## src/rtl/fifo_wr_arb_pkg.sv

```systemverilog
// Shared scheduler definitions: arbiter FSM state encoding and a clog2 helper.
// Latency: n/a (types and constant functions only).
// Backpressure: n/a.
//
// Contents:
//   arb_state_t : ARB (0) = searching for a grantee, GRANT (1) = grant held
//   clog2()     : ceiling log2, used for index and counter widths
package fifo_wr_arb_pkg;

  typedef enum logic [0:0] {
    ARB   = 1'b0,
    GRANT = 1'b1
  } arb_state_t;

  // Ceiling log2 for elaboration-time widths; clog2(1) = 0.
  function automatic int clog2(input int value);
    int r;
    r = 0;
    for (int p = 1; p < value; p = p * 2) begin
      r = r + 1;
    end
    return r;
  endfunction

endpackage

```

## src/rtl/fifo_wr_arb_rr_pick.sv

```systemverilog
// Circular first-one finder: first set bit of req at or after ptr, wrapping.
// Latency: purely combinational.
// Backpressure: none, stateless.
//
// Ports:
//   req   : request vector, one bit per requester
//   ptr   : search start index (must be < N)
//   idx   : index of the first set bit found from ptr onwards
//   found : at least one bit of req is set
module rr_pick
  import fifo_wr_arb_pkg::*;
#(
  parameter int N = 4,
  parameter int W = clog2(N)
) (
  input  logic [N-1:0] req,
  input  logic [W-1:0] ptr,
  output logic [W-1:0] idx,
  output logic         found
);

  // One extra bit so ptr + offset never overflows before the wrap.
  logic [W:0] pos;

  always_comb begin
    idx   = '0;
    found = 1'b0;
    pos   = '0;
    for (int i = 0; i < N; i++) begin
      pos = {1'b0, ptr} + (W+1)'(i);
      if (pos >= (W+1)'(N)) begin
        pos = pos - (W+1)'(N);
      end
      if (!found && req[pos[W-1:0]]) begin
        found = 1'b1;
        idx   = pos[W-1:0];
      end
    end
  end

endmodule

```

## src/rtl/fifo_wr_arb.sv

```systemverilog
// Round-robin burst arbiter merging NREQ requester streams into one FIFO write port.
// Latency: one ARB cycle per grant handover; beats pass combinationally while granted.
// Backpressure: i_wr_ready low stalls the grantee (ready deasserted), grant and beat count hold.
//
// Ports:
//   i_clk, i_rst_n  : clock and asynchronous active-low reset
//   i_req_data      : NREQ packed words, requester k at [k*DATW +: DATW]
//   i_req_valid     : per-requester word valid
//   i_req_last      : per-requester last word of burst (qualified by valid)
//   o_req_ready     : per-requester accept, only the grantee can see it high
//   o_wr_data/o_wr_en/i_wr_ready : FIFO write side
//   o_gnt_id, o_busy: current grantee index and grant-held flag
module fifo_wr_arb
  import fifo_wr_arb_pkg::*;
#(
  parameter int NREQ = 4,
  parameter int DATW = 128,
  parameter int MAXB = 16
) (
  input  logic                     i_clk,
  input  logic                     i_rst_n,
  input  logic [NREQ*DATW-1:0]     i_req_data,
  input  logic [NREQ-1:0]          i_req_valid,
  input  logic [NREQ-1:0]          i_req_last,
  output logic [NREQ-1:0]          o_req_ready,
  output logic [DATW-1:0]          o_wr_data,
  output logic                     o_wr_en,
  input  logic                     i_wr_ready,
  output logic [clog2(NREQ)-1:0]   o_gnt_id,
  output logic                     o_busy
);

  localparam int GW = clog2(NREQ);
  localparam int CW = clog2(MAXB);

  arb_state_t      state_q;
  arb_state_t      state_d;
  logic [GW-1:0]   rr_ptr_q;
  logic [GW-1:0]   gnt_q;
  logic [CW-1:0]   beat_cnt_q;

  logic [GW-1:0]   pick_idx;
  logic            pick_found;
  logic [GW-1:0]   rr_next;
  logic            beat;
  logic            last_beat;

  rr_pick #(
    .N (NREQ),
    .W (GW)
  ) u_rr_pick (
    .req   (i_req_valid),
    .ptr   (rr_ptr_q),
    .idx   (pick_idx),
    .found (pick_found)
  );

  // Pointer moves past the new grantee so it gets lowest priority next round.
  assign rr_next = (pick_idx == GW'(NREQ-1)) ? '0 : pick_idx + 1'b1;

  // A beat is any cycle the FIFO actually takes a word.
  assign beat = o_wr_en;

  // Grant ends on the burst's last word or when the MAXB-th beat lands;
  // a truncated burst simply continues in a later grant.
  assign last_beat = beat && (i_req_last[gnt_q] || (beat_cnt_q == CW'(MAXB-1)));

  // ---------------------------------------------------------------------------
  // FSM: state register
  // ---------------------------------------------------------------------------
  always_ff @(posedge i_clk or negedge i_rst_n) begin
    if (!i_rst_n) begin
      state_q <= ARB;
    end else begin
      state_q <= state_d;
    end
  end

  // ---------------------------------------------------------------------------
  // FSM: next-state logic
  // ---------------------------------------------------------------------------
  always_comb begin
    state_d = state_q;
    case (state_q)
      ARB: begin
        if (pick_found) begin
          state_d = GRANT;
        end
      end
      GRANT: begin
        if (last_beat) begin
          state_d = ARB;
        end
      end
      default: state_d = ARB;
    endcase
  end

  // ---------------------------------------------------------------------------
  // FSM: outputs (combinational from registered grant)
  // ---------------------------------------------------------------------------
  always_comb begin
    o_wr_en     = 1'b0;
    o_req_ready = '0;
    o_wr_data   = '0;
    for (int k = 0; k < NREQ; k++) begin
      if (gnt_q == GW'(k)) begin
        o_wr_data = i_req_data[k*DATW +: DATW];
      end
    end
    if (state_q == GRANT) begin
      o_wr_en             = i_req_valid[gnt_q] & i_wr_ready;
      o_req_ready[gnt_q]  = i_wr_ready;
    end
  end

  assign o_busy   = (state_q == GRANT);
  assign o_gnt_id = gnt_q;

  // ---------------------------------------------------------------------------
  // Grant bookkeeping: grantee, round-robin pointer, beat counter
  // ---------------------------------------------------------------------------
  always_ff @(posedge i_clk or negedge i_rst_n) begin
    if (!i_rst_n) begin
      gnt_q      <= '0;
      rr_ptr_q   <= '0;
      beat_cnt_q <= '0;
    end else if ((state_q == ARB) && pick_found) begin
      gnt_q      <= pick_idx;
      rr_ptr_q   <= rr_next;
      beat_cnt_q <= '0;
    end else if (beat) begin
      // Wraps to zero at MAXB; the grant is released on that same beat.
      beat_cnt_q <= beat_cnt_q + 1'b1;
    end
  end

endmodule

```

## config.mk

```make
export PLATFORM = ihp-sg13g2
export DESIGN_NAME = fifo_wr_arb
export DESIGN_NICKNAME = d
export VERILOG_FILES = /design/src/rtl/fifo_wr_arb_pkg.sv /design/src/rtl/fifo_wr_arb_rr_pick.sv /design/src/rtl/fifo_wr_arb.sv
export SDC_FILE = /design/constraint.sdc
export NUM_CORES = 1
export LEC_CHECK = 0
export BUFFER_PORTS_ARGS = -buffer_cell sg13g2_buf_2
export CAP_MARGIN = 30
export CORE_AREA = 22 22 206 209
export CTS_BUF_LIST = sg13g2_buf_8 sg13g2_buf_16
export DETAILED_ROUTE_END_ITERATION = 6
export DIE_AREA = 0 0 228 231
export SLEW_MARGIN = 15
export SYNTH_ARGS = -nofsm -noshare
export SYNTH_HDL_FRONTEND = slang
export SYNTH_HIERARCHICAL = 1
export SYNTH_SLANG_ARGS = --single-unit
```

## constraint.sdc

```tcl
create_clock -name i_clk -period 2.4 [get_ports i_clk]
set_clock_uncertainty 0.1 [all_clocks]
set_input_delay 0.24 -clock i_clk [delete_from_list [all_inputs] [get_ports i_clk]]
set_output_delay 0.24 -clock i_clk [all_outputs]
set_load 0.05 [all_outputs]
```

==> impl_metrics.py, run 1 <==
metrics = {
    "grt": {
        "grt_pass1_vias": 5928,
        "grt_pass1_wl_mm": 59.95,
        "overflow": 0,
        "grt_usage_pct": 10.95,
        "grt_max_degree": 9,
        "antenna_found_initial": 0,
    },
    "floorplan": {
        "core_sq_mm": 0.03405,
        "ios": 659,
        "dieArea_sq_mm": 0.05267,
        "start_util_pct": 18.38,
        "taps": 0,
        "fp.dieH_um": 231,
        "rows": 49,
        "die_w_um": 228,
    },
    "timing": {
        "final-setup-viol-count": 0,
        "post-route-period-util_pct": 75.60,
        "finalCriticalPeriod_ns": 1.814,
        "fmax_mhz": 551.2,
        "tns_ns": 0,
        "drv_fanout": 0,
        "slew_headroom_pct": 84.64,
        "hold_viol": 0,
        "worst_pin_slew_ns": 0.3852,
        "maxSlewViolCount": 0,
        "rsz0062_at_grt": "no",
    },
    "logic_synthesis": {
        "synthCells": 224,
        "synth_ff_type": "dfrbpq_1",
        "yosysWarnings": 4,
        "ys_types": 24,
        "ys_seq_elements": 9,
        "mappedNetlistArea_sq_mm": 0.006258,
        "syn-num-nets": 747,
        "muxShareOfSynthArea_pct": 80.28,
        "synthSimpleGateAreaFrac_pct": 3.769,
        "synth_comb_area_leader": "multiplexers",
        "synth_compound_gate_area_share_pct": 2.493,
        "syn_area_per_cell_sq_um": 27.94,
        "ys_seq_area_share_pct": 7.046,
        "synth-xor-area-share_pct": 0.2320,
    },
    "final_layout": {
        "fin_cells": 908,
        "layout_common_cells": "buf_2 (669), mux4_1 (129), buf_1 (40), dfrbpq_1 (9), inv_1 (8)",
        "nNetsFinal": 1432,
        "antenna_cells": 0,
        "final_common_cell": "buf_2",
        "area_growth_pct": 97.74,
        "fill_cells": 2195,
        "drive_gt1_share_pct": 74.45,
    },
    "cts": {
        "cts-resized-gates": 0,
        "cts_htree_levels": 1,
        "cts_hold_buf": 0,
        "cts_buffers": 3,
        "clock_latency_ns": 0.12,
        "clock_sinks": 9,
        "path_clk_slew_ns": 0.02,
        "cts_setup_buffers": 0,
        "clockBufferDepth": 2,
        "cts_tree": "done",
        "clock_tree.root_cell": "buf_8",
    },
    "pwr": {
        "ir_worst_vdd_uv": 6308,
        "seq_power_share_pct": 5.0,
        "p_int_mw": 3.373,
        "switchingPower_mw": 3.622,
        "power_density_mw_per_mm2": 565.4,
        "leakagePower_nw": 1459,
        "p_sw_share_pct": 51.77,
        "combinationalPowerShare_pct": 93.1,
        "clockPowerShare_pct": 1.9,
    },
    "worst_setup_path": {
        "critPathLaunchType": "register",
        "crit_type": "register to primary output",
        "crit_chain": "buf_4 -> buf_1 -> mux4_1 -> buf_2",
        "critPathMaxStageDelay_ns": 0.34,
        "slowest_stage": "mux4_1",
        "crit_fanout": 8,
        "worstPathArrival_ns": 1.47,
        "cp.required_ns": 2.06,
        "cp-end-kind": "primary output",
    },
    "detailed_routing": {
        "viasPerCell": 5.863,
        "drc": 0,
        "first_pass_iters": 4,
        "finalWirelength_mm": 46.77,
        "wl_metal2_mm": 21.20,
        "ant_nets": 0,
        "vias": 5324,
        "dr_wl_metal4_mm": 1.070,
        "routedWlPerCell_um": 51.51,
        "initialDrtViolationCount": 302,
        "routed-wl-metal3_mm": 24.42,
    },
    "run_status": {
        "status": "finished, final reports clean",
    },
    "worst_hold_path": {
        "hold_path_class": "input port to asynchronous set/reset pin",
    },
    "place": {
        "post-place-cells": 904,
        "hpwlAfterDp_mm": 44.04,
        "routabilityCongestion": 0.7368,
        "port-buffer-count": 658,
    },
    "flow_run": {
        "maxCapViolations": 0,
    },
}
## sequential cells by signal (all words and copies together), names as in the netlist
register and flops:
beat_cnt_q 4, o_busy 1, o_gnt_id 2, rr_ptr_q 2
## critical path: cells and delay by family, from the launching register on
family / cells / cell delay (ns)
buffers and inverters: 3 / 0.68
DFF: 1 / 0.33
muxes: 1 / 0.34
## power by group through the flow
stage | Sequential [mW] | Combinational [mW] | Clock [mW]
floorplan | 0.362 | 4.93 | 0
global placement | 0.357 | 6.47 | 0
detailed placement | 0.358 | 6.50 | 0
CTS | 0.356 | 6.51 | 0.133
global route | 0.366 | 6.72 | 0.139
finish | 0.353 | 6.51 | 0.133
## cell type report
type                       instances  area (sq um)  share of cell area (%)
clock buffer                       3         70.76                  0.5718
inverter                           7         38.10                  0.3079
clock inverter                     1         5.443                 0.04399
multi-input combinational        177          5431                   43.89
timing repair buffer             711          6389                   51.63
sequential                         9         440.9                   3.563
## synth_stat cells (4+ instances only)
library cell	number	share of area (%)
nand2b_1	5	0.72
and2_1	6	0.87
nand2_1	4	0.46
buf_2	14	2.0
buf_4	9	2.1
mux2_1	6	1.7
o21ai_1	6	0.87
a21oi_1	5	0.72
mux4_1	129	79
nor2_1	5	0.58
inv_1	7	0.61
buf_1	6	0.70
dfrbpq_1	9	7.0
## stage by stage
step                util (%)  setup slack, ns  hold slack (ns)  power, mW  cell area, sq um
floorplan                  -           0.9113           0.1703      5.292              6258
global placement       36.12           0.7102           0.1919      6.825             12300
detailed placement     36.12           0.6866           0.1931      6.858             12300
CTS                    36.34           0.5480           0.1768      7.000             12370
global route           36.34           0.4759           0.1772      7.223             12370
finish                 36.34           0.5857           0.1807      6.996             12370
## logic make-up after synthesis
kind of cell / count (synthesis)
flops: 9
xor+xnor: 1
mux: 135
buf+inv: 38
simple gates: 26
compound gates: 15
## per-layer routing
| layer | global-route usage [%] | vias up | share of wire [%] |
|---|---|---|---|
| Metal5 | 0.05296 | - | 0.15 |
| Metal4 | 0.1979 | 6 | 2.3 |
| Metal3 | 20.01 | 119 | 52 |
| Metal2 | 23.86 | 2640 | 45 |
| Metal1 | - | 2559 | - |
## final timing paths
check / from / cells after the start / end / slack [ns]
min in group i_clk: rr_ptr_q[0] / 2 / rr_ptr_q[0] / 0.20
worst max register to register: o_gnt_id[0] / 6 / o_busy / 0.82
worst max-delay path: o_gnt_id[0] / 4 / o_wr_data[70] / 0.59
max in group asynchronous: i_rst_n / 2 / o_gnt_id[1] / 1.73
worst min register to register: rr_ptr_q[0] / 2 / rr_ptr_q[0] / 0.20
worst min-delay path: i_rst_n / 1 / o_busy / 0.18
Power figures use the tool's default switching activity.
==> run 2, diff against run 1 <==
--- a/config.mk
+++ b/config.mk
@@ -7,10 +7,10 @@
 export LEC_CHECK = 0
 export BUFFER_PORTS_ARGS = -buffer_cell sg13g2_buf_2
 export CAP_MARGIN = 30
-export CORE_AREA = 22 22 206 209
+export CORE_AREA = 22 22 204 207
 export CTS_BUF_LIST = sg13g2_buf_8 sg13g2_buf_16
 export DETAILED_ROUTE_END_ITERATION = 6
-export DIE_AREA = 0 0 228 231
+export DIE_AREA = 0 0 226 229
 export SLEW_MARGIN = 15
 export SYNTH_ARGS = -nofsm -noshare
 export SYNTH_HDL_FRONTEND = slang
==> constraint.sdc (replaced) <==
create_clock -name i_clk -period 1.6 [get_ports i_clk]
set_clock_uncertainty 0.1 [all_clocks]
set_input_delay 0.16 -clock i_clk [delete_from_list [all_inputs] [get_ports i_clk]]
set_output_delay 0.16 -clock i_clk [all_outputs]
set_load 0.05 [all_outputs]
==> run 2 against run 1 <==
Compared with the run above: hold slack got worse by 0.033 ns; critical path depth increased by 2; flip-flop and latch count is the same; design area increased by 2.0%; power grew 55%; sequential share of layout area decreased by 0.069 points; critical endpoint is now o_wr_data[33]; worst setup slack got worse by 0.53 ns; count of clock-buffer cells in the layout unchanged; global-route usage decreased by 0.30 points; register-to-register slack worse by 0.46 ns; clock power is 53% higher; cell count is 1.1% higher.
==> impl_metrics.py, run 2 (same netlist as run 1, synthesis figures left out) <==
metrics = {
    "worst_setup_path": {
        "cp-end-kind": "primary output",
        "r2r_end": "o_busy",
        "crit_type": "register to primary output",
        "critPathLaunchType": "register",
        "reg2reg_from": "o_gnt_id[0]",
        "cp-endpoint": "o_wr_data[33]",
        "worstPathArrival_ns": 1.29,
        "critPathLaunch": "o_gnt_id[0]",
        "crit_fanout": 8,
        "rrSetupSlack_ns": 0.36,
        "cp.required_ns": 1.34,
        "worstRegToRegCells": 6,
    },
    "final_layout": {
        "antenna_cells": 0,
        "top_register": "beat_cnt_q",
        "largest_register_ffs": 4,
        "final_common_cell": "buf_2",
        "layout_common_cells": "buf_2 (671), mux4_1 (129), buf_1 (35), buf_8 (11), dfrbpq_1 (9)",
        "fill_cells": 2066,
        "drive_gt1_share_pct": 75.27,
        "nNetsFinal": 1442,
        "area_growth_pct": 101.6,
        "fin_cells": 918,
    },
    "timing": {
        "rsz0062_at_grt": "yes",
        "maxSlewViolCount": 0,
        "tns_ns": 0,
        "drv_fanout": 0,
        "fin_ws_ns": 0.05116,
        "hold_viol": 0,
        "fmax_mhz": 645.6,
        "finalCriticalPeriod_ns": 1.549,
        "final-setup-viol-count": 0,
        "slew_headroom_pct": 86.48,
        "worst_pin_slew_ns": 0.3390,
        "post-route-period-util_pct": 96.80,
    },
    "detailed_routing": {
        "initialDrtViolationCount": 328,
        "ant_nets": 0,
        "vias": 5194,
        "first_pass_iters": 5,
        "viasPerCell": 5.658,
        "routedWlPerCell_um": 48.32,
        "finalWirelength_mm": 44.36,
        "drc": 0,
    },
    "cts": {
        "cts_htree_levels": 1,
        "cts_buffers": 3,
        "cts_tree": "done",
        "path_clk_slew_ns": 0.03,
        "clock_latency_ns": 0.12,
        "clock_sinks": 9,
        "clockBufferDepth": 2,
        "clock_tree.root_cell": "buf_8",
        "cts_hold_buf": 0,
    },
    "pwr": {
        "power_density_mw_per_mm2": 858.1,
        "leakagePower_nw": 1387,
        "design_power_total_mw": 10.83,
        "ir_worst_vdd_uv": 6283,
    },
    "grt": {
        "grt_max_degree": 9,
        "grt_pass1_vias": 5735,
        "overflow": 0,
        "grt_pass1_wl_mm": 57.30,
        "antenna_found_initial": 0,
        "grt_usage_pct": 10.65,
    },
    "floorplan": {
        "start_util_pct": 18.96,
        "die_w_um": 226,
        "fp.dieH_um": 229,
        "rows": 48,
        "dieArea_sq_mm": 0.05175,
        "ios": 659,
        "taps": 0,
        "core_sq_mm": 0.03301,
    },
    "place": {
        "post-place-cells": 914,
        "hpwlAfterDp_mm": 41.96,
        "post-place-ws_ns": 0.1154,
        "routabilityCongestion": 0.7189,
        "port-buffer-count": 658,
    },
    "run_status": {
        "status": "finished, final reports clean",
    },
    "worst_hold_path": {
        "hold_path_class": "input port to asynchronous set/reset pin",
    },
    "flow_run": {
        "maxCapViolations": 0,
    },
}
## run 2: cell types whose count changed in the layout (fill, tap and decap cells not counted), sizes merged
cell and change:
buf +10
## run 2: layout make-up
cell class	count	area [sq um]	share of cell area, %
sequential	9	440.9	3.494
timing repair buffer	721	6632	52.56
clock buffer	3	70.76	0.5608
multi-input combinational	177	5431	43.04
inverter	7	38.10	0.3020
clock inverter	1	5.443	0.04314
## run 2: worst min-delay path by stage
| stage | end | startpoint | slack [ns] | cells after the start |
|---|---|---|---|---|
| detailed placement | rr_ptr_q[0] | rr_ptr_q[0] | 0.19 | 2 |
| global route | rr_ptr_q[1] | i_rst_n | 0.15 | 1 |
| CTS | rr_ptr_q[0] | i_rst_n | 0.15 | 1 |
| global placement | rr_ptr_q[0] | rr_ptr_q[0] | 0.19 | 2 |
| finish | rr_ptr_q[0] | i_rst_n | 0.15 | 1 |
| floorplan | beat_cnt_q[0] | i_rst_n | 0.16 | 0 |
## run 2: critical path, stage by stage, from the launching register on
cell	delay (ns)
dfrbpq_1	0.22
buf_8	0.11
buf_8	0.07
buf_1	0.14
buf_4	0.21
mux4_1	0.26
buf_2	0.15
## run 2: per-stage QoR
| stage | instance area [sq um] | utilization, % | hold WS (ns) |
|---|---|---|---|
| finish | 12620 | 38.23 | 0.1482 |
| global route | 12620 | 38.23 | 0.1529 |
| CTS | 12620 | 38.23 | 0.1486 |
| detailed placement | 12540 | 37.98 | 0.1907 |
| global placement | 12530 | 37.96 | 0.1855 |
| floorplan | 6258 | - | 0.1570 |
## run 2: repair_timing
action                                  in CTS  in global routing
endpoints found under the setup margin       8                 27
resized for setup                            1                  0
setup buffers                                0                  0
## run 2: routing by layer
layer	track usage [%]	wire length [um]	share of wire (%)	vias to the layer above
Metal2	24.00	20790	47	2487
Metal1	-	-	-	2585
Metal4	0.5111	1245	2.8	2
Metal5	0.01341	11	0.025	-
Metal3	18.66	22310	50	120
## run 2: power by group
group | internal [mW] | total, mW | switching [mW]
clock | 0.140 | 0.203 | 0.0617
combinational | 4.66 | 10.1 | 5.44
sequential | 0.447 | 0.517 | 0.0697
total | 5.25 | 10.8 | 5.57
==> run 3, diff against run 2 <==
--- a/config.mk
+++ b/config.mk
@@ -7,12 +7,12 @@
 export LEC_CHECK = 0
 export BUFFER_PORTS_ARGS = -buffer_cell sg13g2_buf_2
 export CAP_MARGIN = 30
-export CORE_AREA = 22 22 204 207
+export CORE_AREA = 22 22 205 208
 export CTS_BUF_LIST = sg13g2_buf_8 sg13g2_buf_16
 export DETAILED_ROUTE_END_ITERATION = 6
-export DIE_AREA = 0 0 226 229
+export DIE_AREA = 0 0 227 230
+export MAX_ROUTING_LAYER = Metal4
 export SLEW_MARGIN = 15
 export SYNTH_ARGS = -nofsm -noshare
 export SYNTH_HDL_FRONTEND = slang
-export SYNTH_HIERARCHICAL = 1
 export SYNTH_SLANG_ARGS = --single-unit
==> run 3 against run 2 <==
Compared with the run above: sequential share of layout area grew 0.056 points; clock power is essentially flat; via count is essentially flat; synthesized cell count shrank 4.5%; utilization shrank 1.6 points; combinational power is essentially flat; global-route usage grew 3.2 points; sequential power shrank 7.0%; area after synthesis shrank 2.7%; critical path type unchanged; largest cell class unchanged.
==> impl_metrics.py, run 3 <==
metrics = {
    "logic_synthesis": {
        "syn-num-nets": 737,
        "syn_area_per_cell_sq_um": 28.45,
        "ys_seq_elements": 9,
        "ys_types": 21,
        "synthCells": 214,
        "synth.top_cell.area_share_pct": 81.35,
        "yosysTopAreaCell": "mux4_1",
        "synthTopCellsByCount": "mux4_1 (130), buf_2 (19), buf_1 (10), dfrbpq_1 (9), nand3_1 (8)",
        "synth_ff_type": "dfrbpq_1",
        "yosys-top-cells-area": "mux4_1 (81%), dfrbpq_1 (7.2%), buf_2 (2.8%)",
        "mappedNetlistArea_sq_mm": 0.006089,
        "ys_seq_area_share_pct": 7.241,
        "yosysMostFrequentCell": "mux4_1",
        "yosysWarnings": 1,
    },
    "detailed_routing": {
        "first_pass_iters": 4,
        "drc": 0,
        "vias": 5195,
        "ant_nets": 0,
        "viasPerCell": 5.740,
        "finalWirelength_mm": 43.32,
        "initialDrtViolationCount": 399,
        "routedWlPerCell_um": 47.86,
    },
    "final_layout": {
        "largest_register_ffs": 4,
        "final_common_cell": "buf_2",
        "utilization_pct": 36.67,
        "layout_common_cells": "buf_2 (674), mux4_1 (130), buf_1 (37), dfrbpq_1 (9)",
        "drive_gt1_share_pct": 75.69,
        "top_register": "beat_cnt_q",
        "nNetsFinal": 1429,
        "fin_cells": 905,
        "area_growth_pct": 104.0,
        "antenna_cells": 0,
    },
    "timing": {
        "finalCriticalPeriod_ns": 1.525,
        "worst_pin_slew_ns": 0.3064,
        "slew_headroom_pct": 87.78,
        "post-route-period-util_pct": 95.30,
        "hold_viol": 0,
        "final-setup-viol-count": 0,
        "maxSlewViolCount": 0,
        "drv_fanout": 0,
        "tns_ns": 0,
        "fmax_mhz": 655.8,
        "rsz0062_at_grt": "no",
        "whs_ns": 0.09898,
    },
    "floorplan": {
        "start_util_pct": 17.98,
        "taps": 0,
        "ios": 659,
        "rows": 49,
        "fp.dieH_um": 230,
        "die_w_um": 227,
        "dieArea_sq_mm": 0.05221,
        "core_sq_mm": 0.03387,
    },
    "worst_setup_path": {
        "slowest_stage": "buf_1",
        "critPathMaxStageDelay_ns": 0.28,
        "cp.required_ns": 1.34,
        "crit_top_cell": "buf_1",
        "crit_chain": "buf_8 -> buf_1 -> buf_1 -> mux4_1 -> buf_2",
        "cp-end-kind": "primary output",
        "worstPathArrival_ns": 1.26,
        "crit_fanout": 8,
        "r2r_end": "o_busy",
        "rrSetupSlack_ns": 0.39,
        "crit_type": "register to primary output",
        "path_delay_family": "buffers and inverters",
        "crit_buf_inv": 4,
        "critPathLaunchType": "register",
        "reg2reg_from": "o_gnt_id[0]",
        "worstRegToRegCells": 6,
    },
    "cts": {
        "cts_htree_levels": 1,
        "clock_sinks": 9,
        "clockBufferDepth": 2,
        "clock_latency_ns": 0.13,
        "cts_tree": "done",
        "cts_buffers": 3,
        "cts_hold_buf": 0,
        "clock_tree.root_cell": "buf_8",
        "path_clk_slew_ns": 0.02,
    },
    "place": {
        "post-place-cells": 901,
        "routabilityCongestion": 0.8389,
        "port-buffer-count": 658,
        "hpwlAfterDp_mm": 40.77,
    },
    "run_status": {
        "status": "finished, final reports clean",
    },
    "flow_run": {
        "maxCapViolations": 0,
    },
    "pwr": {
        "ir_worst_vdd_uv": 8119,
        "power_density_mw_per_mm2": 843.3,
        "leakagePower_nw": 1442,
        "design_power_total_mw": 10.47,
    },
    "grt": {
        "grt_pass1_vias": 5669,
        "grt_pass1_wl_mm": 54.89,
        "overflow": 0,
        "antenna_found_initial": 0,
        "grt_max_degree": 9,
        "grt_usage_pct": 13.89,
    },
    "worst_hold_path": {
        "hold_path_class": "input port to asynchronous set/reset pin",
    },
}
-- run 3: cell types whose count changed after synthesis, moves of 3 or more --
cell / delta
buf_2: +5
buf_4: -9
nand2b_1: -3
nand3_1: +7
mux2_1: -5
and2_1: -6
a21oi_1: -3
a21o_1: +3
inv_1: -4
buf_1: +4
-- run 3: area by class of cell --
class | instances | area, sq um
Fill cell | 2177 | 21450
Timing Repair Buffer | 717 | 6516
Sequential cell | 9 | 440.9
Multi-Input combinational cell | 172 | 5371
Inverter | 3 | 16.33
Clock buffer | 3 | 70.76
Clock inverter | 1 | 5.443
-- run 3: per-layer routing --
layer / track usage [%] / wire (um) / vias to the layer above
Metal1: - / - / 2556
Metal2: 23.85 / 22510 / 2514
Metal3: 16.68 / 20020 / 125
Metal4: 0.2667 / 784 / 0
Metal5: - / 0 / -
-- run 3: what timing repair did --
action	CTS	global route
resized for setup	0	1
endpoints found under the setup margin	0	1
setup buffers	0	0
-- run 3: worst max path at each step --
stage	from	endpoint	slack [ns]	cells after the start
2_1_floorplan	o_gnt_id[1]	o_req_ready[0]	0.07	4
3_3_place_gp	o_gnt_id[1]	o_wr_data[26]	0.26	5
3_5_place_dp	o_gnt_id[1]	o_wr_data[54]	0.21	6
4_1_cts	o_gnt_id[1]	o_wr_data[54]	0.06	6
5_1_grt	o_gnt_id[1]	o_wr_data[26]	0.02	5
6_report	o_gnt_id[1]	o_wr_data[26]	0.08	5
-- run 3: power breakdown --
part / switching [mW] / internal, mW
clock network: 0.0644 / 0.140
logic: 5.33 / 4.46
registers: 0.0598 / 0.421
-- run 3: cells by family after synthesis --
logic type / Yosys count / share of synthesized area (%)
AO/OA/AOI/OAI: 13 / 2.265
XOR/XNOR: 2 / 0.4768
buffers and inverters: 33 / 4.678
flip-flops: 9 / 7.241
multiplexers: 131 / 81.64
AND/OR/NAND/NOR: 26 / 3.695
-- run 3: through the flow --
| step | instance area [sq um] | setup slack (ns) |
|---|---|---|
| final | 12420 | 0.07519 |
| after global routing | 12420 | 0.01932 |
| after CTS | 12420 | 0.05968 |
| after detailed placement | 12340 | 0.2123 |
| after global placement | 12330 | 0.2598 |
| after floorplan | 6096 | 0.07071 |
